===== src/rtl/master_bus_arbiter_pkg.sv =====
// Shared types for the two-master common-bus arbiter: FSM states, master ids
// and the timeout counter width.
package master_bus_arbiter_pkg;

  localparam int CNT_W = 8;

  typedef enum logic [1:0] {
    ST_IDLE  = 2'd0,
    ST_OWN_A = 2'd1,
    ST_OWN_B = 2'd2
  } arb_state_e;

  typedef enum logic {
    MST_A = 1'b0,
    MST_B = 1'b1
  } master_id_e;

  function automatic master_id_e other_master(input master_id_e id);
    return (id == MST_A) ? MST_B : MST_A;
  endfunction

endpackage


===== src/rtl/master_bus_arbiter_if.sv =====
// Common-bus handshake between the arbiter, its two requesting masters and the
// shared slave.
interface master_bus_arbiter_if;

  logic reqA;
  logic reqB;
  logic slaveReady;
  logic useA;
  logic slaveValid;
  logic doneA;
  logic doneB;
  logic busError;

  // Arbiter side of the bus.
  modport master (
    input  reqA, reqB, slaveReady,
    output useA, slaveValid, doneA, doneB, busError
  );

  // Requesters/slave side of the bus.
  modport slave (
    output reqA, reqB, slaveReady,
    input  useA, slaveValid, doneA, doneB, busError
  );

endinterface


===== src/rtl/master_bus_arbiter.sv =====
// Round-robin arbiter granting one of two masters onto a common bus, with a
// per-access timeout that aborts a stalled slave and flags busError.
module master_bus_arbiter
  import master_bus_arbiter_pkg::*;
#(
  parameter int TIMEOUT_CYCLES = 255
) (
  input  logic                 clk,
  input  logic                 rst_n,
  master_bus_arbiter_if.master bus
);

  localparam logic [CNT_W-1:0] LAST_CNT = CNT_W'(TIMEOUT_CYCLES - 1);

  arb_state_e       state_q, state_d;
  logic             useA_q, useA_d;
  master_id_e       last_q, last_d;
  logic [CNT_W-1:0] cnt_q, cnt_d;
  logic             expire;
  logic             finish;
  logic             owned;

  assign owned  = (state_q != ST_IDLE);
  assign expire = (cnt_q == LAST_CNT);
  // Slave completion wins over the timeout when both land in the same cycle.
  assign finish = owned && (bus.slaveReady || expire);

  always_comb begin
    state_d = state_q;
    useA_d  = useA_q;
    last_d  = last_q;
    cnt_d   = cnt_q;
    case (state_q)
      ST_IDLE: begin
        cnt_d = '0;
        if (bus.reqA && (!bus.reqB || other_master(last_q) == MST_A)) begin
          state_d = ST_OWN_A;
          useA_d  = 1'b1;
        end else if (bus.reqB) begin
          state_d = ST_OWN_B;
          useA_d  = 1'b0;
        end
      end
      ST_OWN_A: begin
        if (finish) begin
          last_d = MST_A;
          cnt_d  = '0;
          if (bus.reqB) begin
            state_d = ST_OWN_B;
            useA_d  = 1'b0;
          end else begin
            state_d = ST_IDLE;
          end
        end else begin
          cnt_d = cnt_q + 1'b1;
        end
      end
      ST_OWN_B: begin
        if (finish) begin
          last_d = MST_B;
          cnt_d  = '0;
          // Handover only to the other master; a persistent B goes through IDLE.
          if (bus.reqA) begin
            state_d = ST_OWN_A;
            useA_d  = 1'b1;
          end else begin
            state_d = ST_IDLE;
          end
        end else begin
          cnt_d = cnt_q + 1'b1;
        end
      end
      default: begin
        state_d = ST_IDLE;
        cnt_d   = '0;
      end
    endcase
  end

  always_ff @(posedge clk or negedge rst_n) begin
    if (!rst_n) begin
      state_q <= ST_IDLE;
      useA_q  <= 1'b1;
      last_q  <= MST_B;
      cnt_q   <= '0;
    end else begin
      state_q <= state_d;
      useA_q  <= useA_d;
      last_q  <= last_d;
      cnt_q   <= cnt_d;
    end
  end

  assign bus.useA       = useA_q;
  assign bus.slaveValid = owned;
  assign bus.doneA      = (state_q == ST_OWN_A) && finish;
  assign bus.doneB      = (state_q == ST_OWN_B) && finish;
  assign bus.busError   = finish && !bus.slaveReady;

endmodule


===== src/flat_wrapper.sv =====
// flat-port wrapper written by rule: the top's interface ports become plain ports
module master_bus_arbiter_flat import master_bus_arbiter_pkg::*;
#(
  parameter int TIMEOUT_CYCLES = 255
)
  (clk, rst_n, bus_reqA, bus_reqB, bus_slaveReady, bus_useA, bus_slaveValid, bus_doneA, bus_doneB, bus_busError);
  master_bus_arbiter_if bus_i ();
  input  logic clk;
  input  logic rst_n;
  input wire logic [$bits(bus_i.reqA)-1:0] bus_reqA;
  input wire logic [$bits(bus_i.reqB)-1:0] bus_reqB;
  input wire logic [$bits(bus_i.slaveReady)-1:0] bus_slaveReady;
  output wire logic [$bits(bus_i.useA)-1:0] bus_useA;
  output wire logic [$bits(bus_i.slaveValid)-1:0] bus_slaveValid;
  output wire logic [$bits(bus_i.doneA)-1:0] bus_doneA;
  output wire logic [$bits(bus_i.doneB)-1:0] bus_doneB;
  output wire logic [$bits(bus_i.busError)-1:0] bus_busError;
  assign bus_i.reqA = bus_reqA;
  assign bus_i.reqB = bus_reqB;
  assign bus_i.slaveReady = bus_slaveReady;
  assign bus_useA = bus_i.useA;
  assign bus_slaveValid = bus_i.slaveValid;
  assign bus_doneA = bus_i.doneA;
  assign bus_doneB = bus_i.doneB;
  assign bus_busError = bus_i.busError;
  master_bus_arbiter #(.TIMEOUT_CYCLES(TIMEOUT_CYCLES)) u_core (.clk(clk), .rst_n(rst_n), .bus(bus_i));
endmodule

===== config.mk =====
export PLATFORM = asap7
export DESIGN_NAME = master_bus_arbiter_flat
export DESIGN_NICKNAME = d
export VERILOG_FILES = /design/src/rtl/master_bus_arbiter_pkg.sv /design/src/rtl/master_bus_arbiter_if.sv /design/src/rtl/master_bus_arbiter.sv /design/src/flat_wrapper.sv
export SDC_FILE = /design/constraint.sdc
export NUM_CORES = 1
export LEC_CHECK = 0
export BUFFER_PORTS_ARGS = -buffer_cell BUFx2_ASAP7_75t_R
export CAP_MARGIN = 20
export CORE_MARGIN = 2
export CORE_UTILIZATION = 50
export CORNER = TC
export CTS_BUF_LIST = BUFx2_ASAP7_75t_R BUFx4_ASAP7_75t_R BUFx8_ASAP7_75t_R
export DETAILED_ROUTE_END_ITERATION = 10
export HOLD_SLACK_MARGIN = 3.0
export PLACE_DENSITY = 0.83
export SLEW_MARGIN = 20
export SYNTH_ARGS = -nofsm -noshare
export SYNTH_HDL_FRONTEND = slang
export SYNTH_SLANG_ARGS = --single-unit
export TNS_END_PERCENT = 1

===== constraint.sdc =====
# times in ps, capacitances in fF
create_clock -name clk -period 240 [get_ports clk]
set_input_delay 36 -clock clk [delete_from_list [all_inputs] [get_ports clk]]
set_output_delay 36 -clock clk [all_outputs]
set_load 0.5 [all_outputs]

==> results of run 1 <==
## cells in the final DEF (no fill, tap or decap)
| cell | n |
|---|---|
| BUFx2_ASAP7_75t_R | 10 |
| TIEHIx1_ASAP7_75t_R | 12 |
| NAND2x1_ASAP7_75t_R | 7 |
| AND2x2_ASAP7_75t_R | 2 |
| AND4x2_ASAP7_75t_R | 1 |
| BUFx6f_ASAP7_75t_R | 2 |
| NOR2x1_ASAP7_75t_R | 4 |
| OR2x2_ASAP7_75t_R | 3 |
| BUFx3_ASAP7_75t_R | 13 |
| AND4x1_ASAP7_75t_R | 1 |
| XOR2x2_ASAP7_75t_R | 2 |
| INVx1_ASAP7_75t_R | 6 |
| OA211x2_ASAP7_75t_R | 2 |
| OAI21x1_ASAP7_75t_R | 2 |
| AND3x1_ASAP7_75t_R | 9 |
| XNOR2x1_ASAP7_75t_R | 1 |
| OR4x2_ASAP7_75t_R | 1 |
| OR4x1_ASAP7_75t_R | 2 |
| NAND3x1_ASAP7_75t_R | 1 |
| OR3x1_ASAP7_75t_R | 5 |
| OA21x2_ASAP7_75t_R | 2 |
| AO21x1_ASAP7_75t_R | 4 |
| NOR3x1_ASAP7_75t_R | 1 |
| DFFASRHQNx1_ASAP7_75t_R | 12 |
| AND2x4_ASAP7_75t_R | 1 |
## power breakdown
| part | switching (mW) | internal [mW] |
|---|---|---|
| Sequential | 0.0110 | 0.0600 |
| Clock | 0.0171 | 0.0129 |
| Combinational | 0.0572 | 0.0643 |
## how the worst min path moves through the flow
stage,startpoint,endpoint,cells past startpoint
floorplan,rst_n,u_core.bus.useA$_DFFE_PN1P_,0
global placement,rst_n,u_core.cnt_q[1]$_DFF_PN0_,1
detailed placement,rst_n,u_core.cnt_q[2]$_DFF_PN0_,1
CTS,rst_n,u_core.cnt_q[1]$_DFF_PN0_,2
global route,rst_n,u_core.cnt_q[1]$_DFF_PN0_,2
finish,rst_n,u_core.cnt_q[2]$_DFF_PN0_,2
## cell families (layout without fill, tap and decap cells)
logic type | count (synthesis) | after routing | synth area share [%]
other | 1 | 12 | 0.4202
AND/OR/NAND/NOR | 38 | 38 | 34.87
XOR/XNOR | 3 | 3 | 4.762
AO/OA/AOI/OAI | 10 | 10 | 9.804
flip-flops | 12 | 12 | 43.70
buffers and inverters | 10 | 31 | 6.443
## layout make-up
| cell class | instances | area, um2 |
|---|---|---|
| Multi-Input combinational cell | 51 | 5.147 |
| Tie cell | 12 | 0.5249 |
| Fill cell | 98 | 5.788 |
| Inverter | 6 | 0.2624 |
| Clock buffer | 3 | 0.2187 |
| Sequential cell | 12 | 4.549 |
| Tap cell | 32 | 0.9331 |
| Timing Repair Buffer | 22 | 1.939 |
## metal layers
layer | wire length, um | vias up
M7 | 0 | -
M6 | 0 | 0
M5 | 5 | 0
M4 | 15 | 13
M3 | 106 | 45
M2 | 57 | 417
M1 | - | 299
## stage by stage
| stage | power, mW | hold slack, ps | TNS [ps] | util [%] |
|---|---|---|---|---|
| floorplan | 0.1632 | 9.332 | -1.352 | - |
| global placement | 0.1848 | 41.39 | 0 | 66.27 |
| detailed placement | 0.1869 | 41.83 | -2.355 | 66.27 |
| CTS | 0.2231 | 9.250 | -101.9 | 70.11 |
| global route | 0.2314 | 10.25 | -133.3 | 70.11 |
| finish | 0.2225 | 8.125 | -106.8 | 70.11 |
## critical path: cells and delay by family, from the launching register on
family        cells  cell delay [ps]
buf+inv           1               17
flops             1               71
simple gates      4              103
## flip-flops by register name, summed over array words and instances (netlist names)
signal / count
u_core.bus.useA: 1
u_core.last_q: 1
u_core.cnt_q: 8
u_core.state_q: 2
## repair_timing
action	4_1_cts	5_1_grt
setup buffers	4	0
pin swaps	1	2
hold buffers	1	0
gates cloned	0	0
hold endpoints to repair	10	0
setup endpoints to repair	4	5
gates resized for setup	5	0
==> summary.md, run 1 <==
| Metric | Value |
|---|---|
| Run status | `finished with violations` |
| Violations in the final reports | `negative setup slack` |
| Average detailed-routed wire length per instance | `1.341 um` |
| Number of rows in the core area | `16` |
| Max VDD drop | `4.774 mV` |
| Worst r2r src | `u_core.cnt_q[2]$_DFF_PN0_` |
| Number of global-route vias before repair | `747` |
| Area of the die | `73.31 um2` |
| Setup violation total in the final timing report | `5` |
| Average size of a mapped cell | `0.1407 um2` |
| Power density relative to cell area | `16390 nW/um2` |
| Root Buffer Master | `BUFx2_ASAP7_75t_R` |
| DRC marker count from the first detailed-route iteration | `35` |
| Initial cell density of the core | `53.77%` |
| Final WL | `185 um` |
| CTS HTree Levels | `1` |
| Final instance area | `13.57 um2` |
| CTS Buf Count | `3` |
| Number of buffers between clock root and the deepest sink | `2` |
| Floorplan Core Area | `19.36 um2` |
| Pin count of the biggest net entering global routing | `13` |
| WS Path Type | `flop to output pin` |
| Length in cells of the worst reg-to-reg path | `5` |
| Routing usage on M3 | `7.683%` |
| Maximum frequency from static timing analysis | `3722 MHz` |
| Critical-path maximum fanout | `3` |
| Io pins | `10` |
| Library cell with the highest instance count after synthesis | `DFFASRHQNx1_ASAP7_75t_R` |
| Startpoint of the most critical setup path | `u_core.cnt_q[3]$_DFF_PN0_` |
| Flip-flop cell with the highest count after synthesis | `DFFASRHQNx1_ASAP7_75t_R` |
| Seq cells post-synth | `12` |
| Worst setup EP type | `output pin` |
| Share of flip-flops with an asynchronous set or reset | `100.0%` |
| Avg Vias per Cell | `5.609` |
| Warnings from Yosys | `1` |
| Synth area leader | `DFFASRHQNx1_ASAP7_75t_R` |
| DRC violations left | `0` |
| Diode insertion count for antenna repair | `0` |
| Post-route clock skew | `3.685 ps` |
| Post-Syn Instances | `74` |
| Total placed instance area | `12.83 um2` |
| Worst R2R End | `u_core.cnt_q[7]$_DFF_PN0_` |
| Detailed Place HPWL | `150.7 um` |
| Slowest cell delay on critical path | `71 ps` |
| Worst reg2reg setup slack | `-21 ps` |
| Kind of path behind the tightest hold check | `input port to async pin` |
| Post-DRT Antenna Nets | `0` |
| Final Instance Count excl. Fillers | `138` |
| Final hold viol count | `0` |
| Routability congestion estimate from global placement | `0.4893` |
| Leftover overflow at the end of global routing | `0` |
| Setup repair after global routing missed its margin | `yes` |
| Static power due to leakage | `10.25 nW` |
| Chip height | `8.562 um` |
| Number of clock sinks | `12` |
| Clock slew seen by the registers of the worst setup and hold paths | `21 ps` |
| Startpoint class of the critical path | `flop` |
| Tightest slew margin relative to the limit | `74.48%` |
| Global-route wire length before repair | `319 um` |
| Final Cycle Share | `111.9%` |
| Placed instance count | `130` |
| Max-slew violation count | `0` |
| Routing usage on M2 | `5.666%` |
| End point of the critical path | `bus_doneA` |
| Total vias in the final route | `774` |
| CTS tree | `done` |
| Count of port buffers added during placement | `9` |
| Initial DRT Pass Iterations | `2` |
| DIE WIDTH | `8.562 um` |
| Number of nets in the layout | `113` |
| Global-route track usage on M4 | `1.351%` |
| Fraction of the yosys area taken by sequential cells | `43.70%` |
| Tmin final | `268.7 ps` |
| WP data arrival | `233 ps` |
| Dpl ws | `-2.355 ps` |
| Global Route Usage Sum | `3.262%` |
| GR peak layer | `M3` |
| Largest cells by area after synthesis | `DFFASRHQNx1_ASAP7_75t_R 44%, AND3x1_ASAP7_75t_R 7.6%, NAND2x1_ASAP7_75t_R 5.9%` |
| Post-synth top cells | `12 x DFFASRHQNx1_ASAP7_75t_R, 9 x AND3x1_ASAP7_75t_R, 7 x NAND2x1_ASAP7_75t_R` |
| Required time of the critical path | `204 ps` |
| Fraction of layout instances using a drive strength above 1 | `36.79%` |
| Max-cap violations | `0` |
| Area Overhead vs Synth | `30.39%` |
| List of cells traversed by the critical path | `NOR2x1 -> AND4x2 -> OR2x2 -> AND3x1 -> BUFx3` |
| Portion of synthesized cell area occupied by the leading cell type | `43.70%` |
| Worst-skew pair later-pin latency | `40 ps` |
| Syn Std Cell Area | `10.41 um2` |
| Pin slew with the least headroom to its limit | `81.68 ps` |
| Setup WS post-layout | `-28.65 ps` |
| Slowest stage cell on the critical path | `DFFASRHQNx1_ASAP7_75t_R` |
| Count of cell types in the netlist | `24` |
Power figures use the tool's default switching activity.
==> run 2, diff against run 1 <==
--- a/config.mk
+++ b/config.mk
@@ -13,7 +13,9 @@
 export CTS_BUF_LIST = BUFx2_ASAP7_75t_R BUFx4_ASAP7_75t_R BUFx8_ASAP7_75t_R
 export DETAILED_ROUTE_END_ITERATION = 10
 export HOLD_SLACK_MARGIN = 3.0
+export MAX_ROUTING_LAYER = M5
 export PLACE_DENSITY = 0.83
+export RECOVER_POWER = 25
 export SLEW_MARGIN = 20
 export SYNTH_ARGS = -nofsm -noshare
 export SYNTH_HDL_FRONTEND = slang
==> summary.md, run 2 (synthesis gave the netlist of run 1 again) <==
| Metric | Value |
|---|---|
| Tightest slew margin relative to the limit | `82.18%` |
| DRC violations left | `0` |
| Max reg flops | `8` |
| Critical-path maximum fanout | `3` |
| Number of rows in the core area | `16` |
| Worst-skew pair later-pin latency | `42 ps` |
| Count of port buffers added during placement | `9` |
| TNS Setup | `-120.3 ps` |
| WP data arrival | `238 ps` |
| Registers with the most flip-flops | `u_core.cnt_q (8), u_core.state_q (2)` |
| Combinational Power Share | `51.0%` |
| Kind of path behind the tightest hold check | `input port to async pin` |
| Worst reg2reg setup slack | `-19 ps` |
| Number of buffers between clock root and the deepest sink | `2` |
| Worst r2r src | `u_core.cnt_q[3]$_DFF_PN0_` |
| List of cells traversed by the critical path | `BUFx6f -> AND4x2 -> OR2x2 -> AND3x1 -> BUFx3` |
| Chip height | `8.562 um` |
| Worst setup EP type | `output pin` |
| Part of the total power dissipated in sequential elements | `29.3%` |
| Static power due to leakage | `10.98 nW` |
| Worst R2R End | `u_core.cnt_q[7]$_DFF_PN0_` |
| DRC marker count from the first detailed-route iteration | `19` |
| Global-route wire length before repair | `342 um` |
| Fraction of power consumed by the clock network | `19.6%` |
| CTS HTree Levels | `1` |
| Net switching power of the design | `0.09080 mW` |
| Register with the most flip-flops | `u_core.cnt_q` |
| Pin count of the biggest net entering global routing | `13` |
| Commonest non-fill, non-tap cell in the layout | `BUFx3_ASAP7_75t_R` |
| Initial cell density of the core | `53.77%` |
| Total placed instance area | `12.83 um2` |
| Sw frac | `37.49%` |
| Fin Hold WS | `6.076 ps` |
| Max-slew violation count | `0` |
| Routability congestion estimate from global placement | `0.5097` |
| Average detailed-routed wire length per instance | `1.447 um` |
| Run status | `finished with violations` |
| Setup violation total in the final timing report | `5` |
| Number of global-route vias before repair | `764` |
| Commonest non-fill, non-tap cells in the layout | `15 x BUFx3_ASAP7_75t_R, 12 x DFFASRHQNx1_ASAP7_75t_R, 12 x TIEHIx1_ASAP7_75t_R, 10 x BUFx2_ASAP7_75t_R, 9 x AND3x1_ASAP7_75t_R` |
| Fraction of layout instances using a drive strength above 1 | `39.45%` |
| Startpoint class of the critical path | `flop` |
| Max-cap violations | `0` |
| Area of the die | `73.31 um2` |
| Tmin final | `274.5 ps` |
| Required time of the critical path | `204 ps` |
| Slowest stage cell on the critical path | `DFFASRHQNx1_ASAP7_75t_R` |
| Total vias in the final route | `768` |
| Clock slew seen by the registers of the worst setup and hold paths | `25 ps` |
| Power density relative to cell area | `17320 nW/um2` |
| DIE WIDTH | `8.562 um` |
| Final Instance Count excl. Fillers | `141` |
| WS Path Type | `flop to output pin` |
| CTS tree | `done` |
| Root Buffer Master | `BUFx2_ASAP7_75t_R` |
| Io pins | `10` |
| Final hold viol count | `0` |
| Avg Vias per Cell | `5.447` |
| Pin slew with the least headroom to its limit | `57.03 ps` |
| Detailed Place HPWL | `150.8 um` |
| Placed instance count | `130` |
| Global Route Usage Sum | `4.568%` |
| Maximum frequency from static timing analysis | `3643 MHz` |
| Setup repair after global routing missed its margin | `yes` |
| Diode insertion count for antenna repair | `0` |
| Violations in the final reports | `negative setup slack` |
| Floorplan Core Area | `19.36 um2` |
| Number of nets in the layout | `115` |
| Length in cells of the worst reg-to-reg path | `5` |
| Leftover overflow at the end of global routing | `0` |
| Initial DRT Pass Iterations | `3` |
| Final Cycle Share | `114.4%` |
| Max VDD drop | `5.086 mV` |
| Final WL | `204 um` |
| Number of clock sinks | `12` |
| Post-route clock skew | `3.077 ps` |
| CTS Buf Count | `3` |
| Internal power | `0.1514 mW` |
| Final instance area | `13.98 um2` |
| Slowest cell delay on critical path | `68 ps` |
| Post-DRT Antenna Nets | `0` |
| Setup WS post-layout | `-34.48 ps` |
| Area Overhead vs Synth | `34.32%` |
==> run 2: changes by cell type in the layout (fill, tap and decap cells not counted), sizes merged <==
cell  previous run  this run
BUF             25        28
==> run 2: worst max path at each step <==
stage	endpoint	startpoint	slack (ps)
final	bus_doneB	u_core.cnt_q[0]$_DFF_PN0_	-34
after global routing	bus_doneB	u_core.cnt_q[0]$_DFF_PN0_	-41
after CTS	bus_busError	u_core.cnt_q[6]$_DFF_PN0_	-34
after detailed placement	u_core.cnt_q[7]$_DFF_PN0_	u_core.cnt_q[2]$_DFF_PN0_	-2
after global placement	u_core.cnt_q[7]$_DFF_PN0_	u_core.cnt_q[2]$_DFF_PN0_	-0.03
after floorplan	u_core.cnt_q[7]$_DFF_PN0_	u_core.cnt_q[0]$_DFF_PN0_	-1
==> run 2: repair_timing <==
item | CTS | global route
hold buffers | 1 | 0
setup endpoints to repair | 4 | 5
gates cloned | 0 | 0
setup buffers | 4 | 2
pin swaps | 0 | 1
resized for setup | 3 | 3
endpoints found under the hold margin | 12 | 0
==> run 2: layout make-up <==
class	instances	area, um2
clock buffer	4	0.3937
multi-input combinational	51	5.205
inverter	6	0.2624
sequential	12	4.549
tie	12	0.5249
fill	102	5.380
timing repair buffer	24	2.114
tap	32	0.9331
==> run 2: through the flow <==
stage	utilization (%)	setup slack, ps	total power, mW
finish	72.21	-34.48	0.2422
global route	72.21	-40.58	0.2507
CTS	70.78	-34.39	0.2400
detailed placement	66.27	-1.995	0.1873
global placement	66.27	-0.03041	0.1848
floorplan	-	-1.352	0.1632
==> run 2: power by group through the flow <==
| stage | clock network, mW | logic [mW] | registers, mW |
|---|---|---|---|
| 6_report | 0.0476 | 0.124 | 0.0710 |
| 5_1_grt | 0.0500 | 0.129 | 0.0720 |
| 4_1_cts | 0.0471 | 0.122 | 0.0709 |
| 3_5_place_dp | 0 | 0.115 | 0.0728 |
| 3_3_place_gp | 0 | 0.113 | 0.0721 |
| 2_1_floorplan | 0 | 0.0914 | 0.0718 |
==> run 2: metal layers <==
layer | wire length, um | vias to the layer above | track usage (%)
M6 | 0 | 0 | -
M2 | 67 | 415 | 6.291
M4 | 11 | 13 | 1.243
M5 | 14 | 0 | 2.298
M3 | 111 | 36 | 7.276
M7 | 0 | - | -
M1 | - | 304 | -
==> run 2: critical path, delay by kind of cell (launching register included) <==
family | cells | cell delay, ps
buf+inv | 2 | 39
flops | 1 | 68
simple gates | 3 | 88
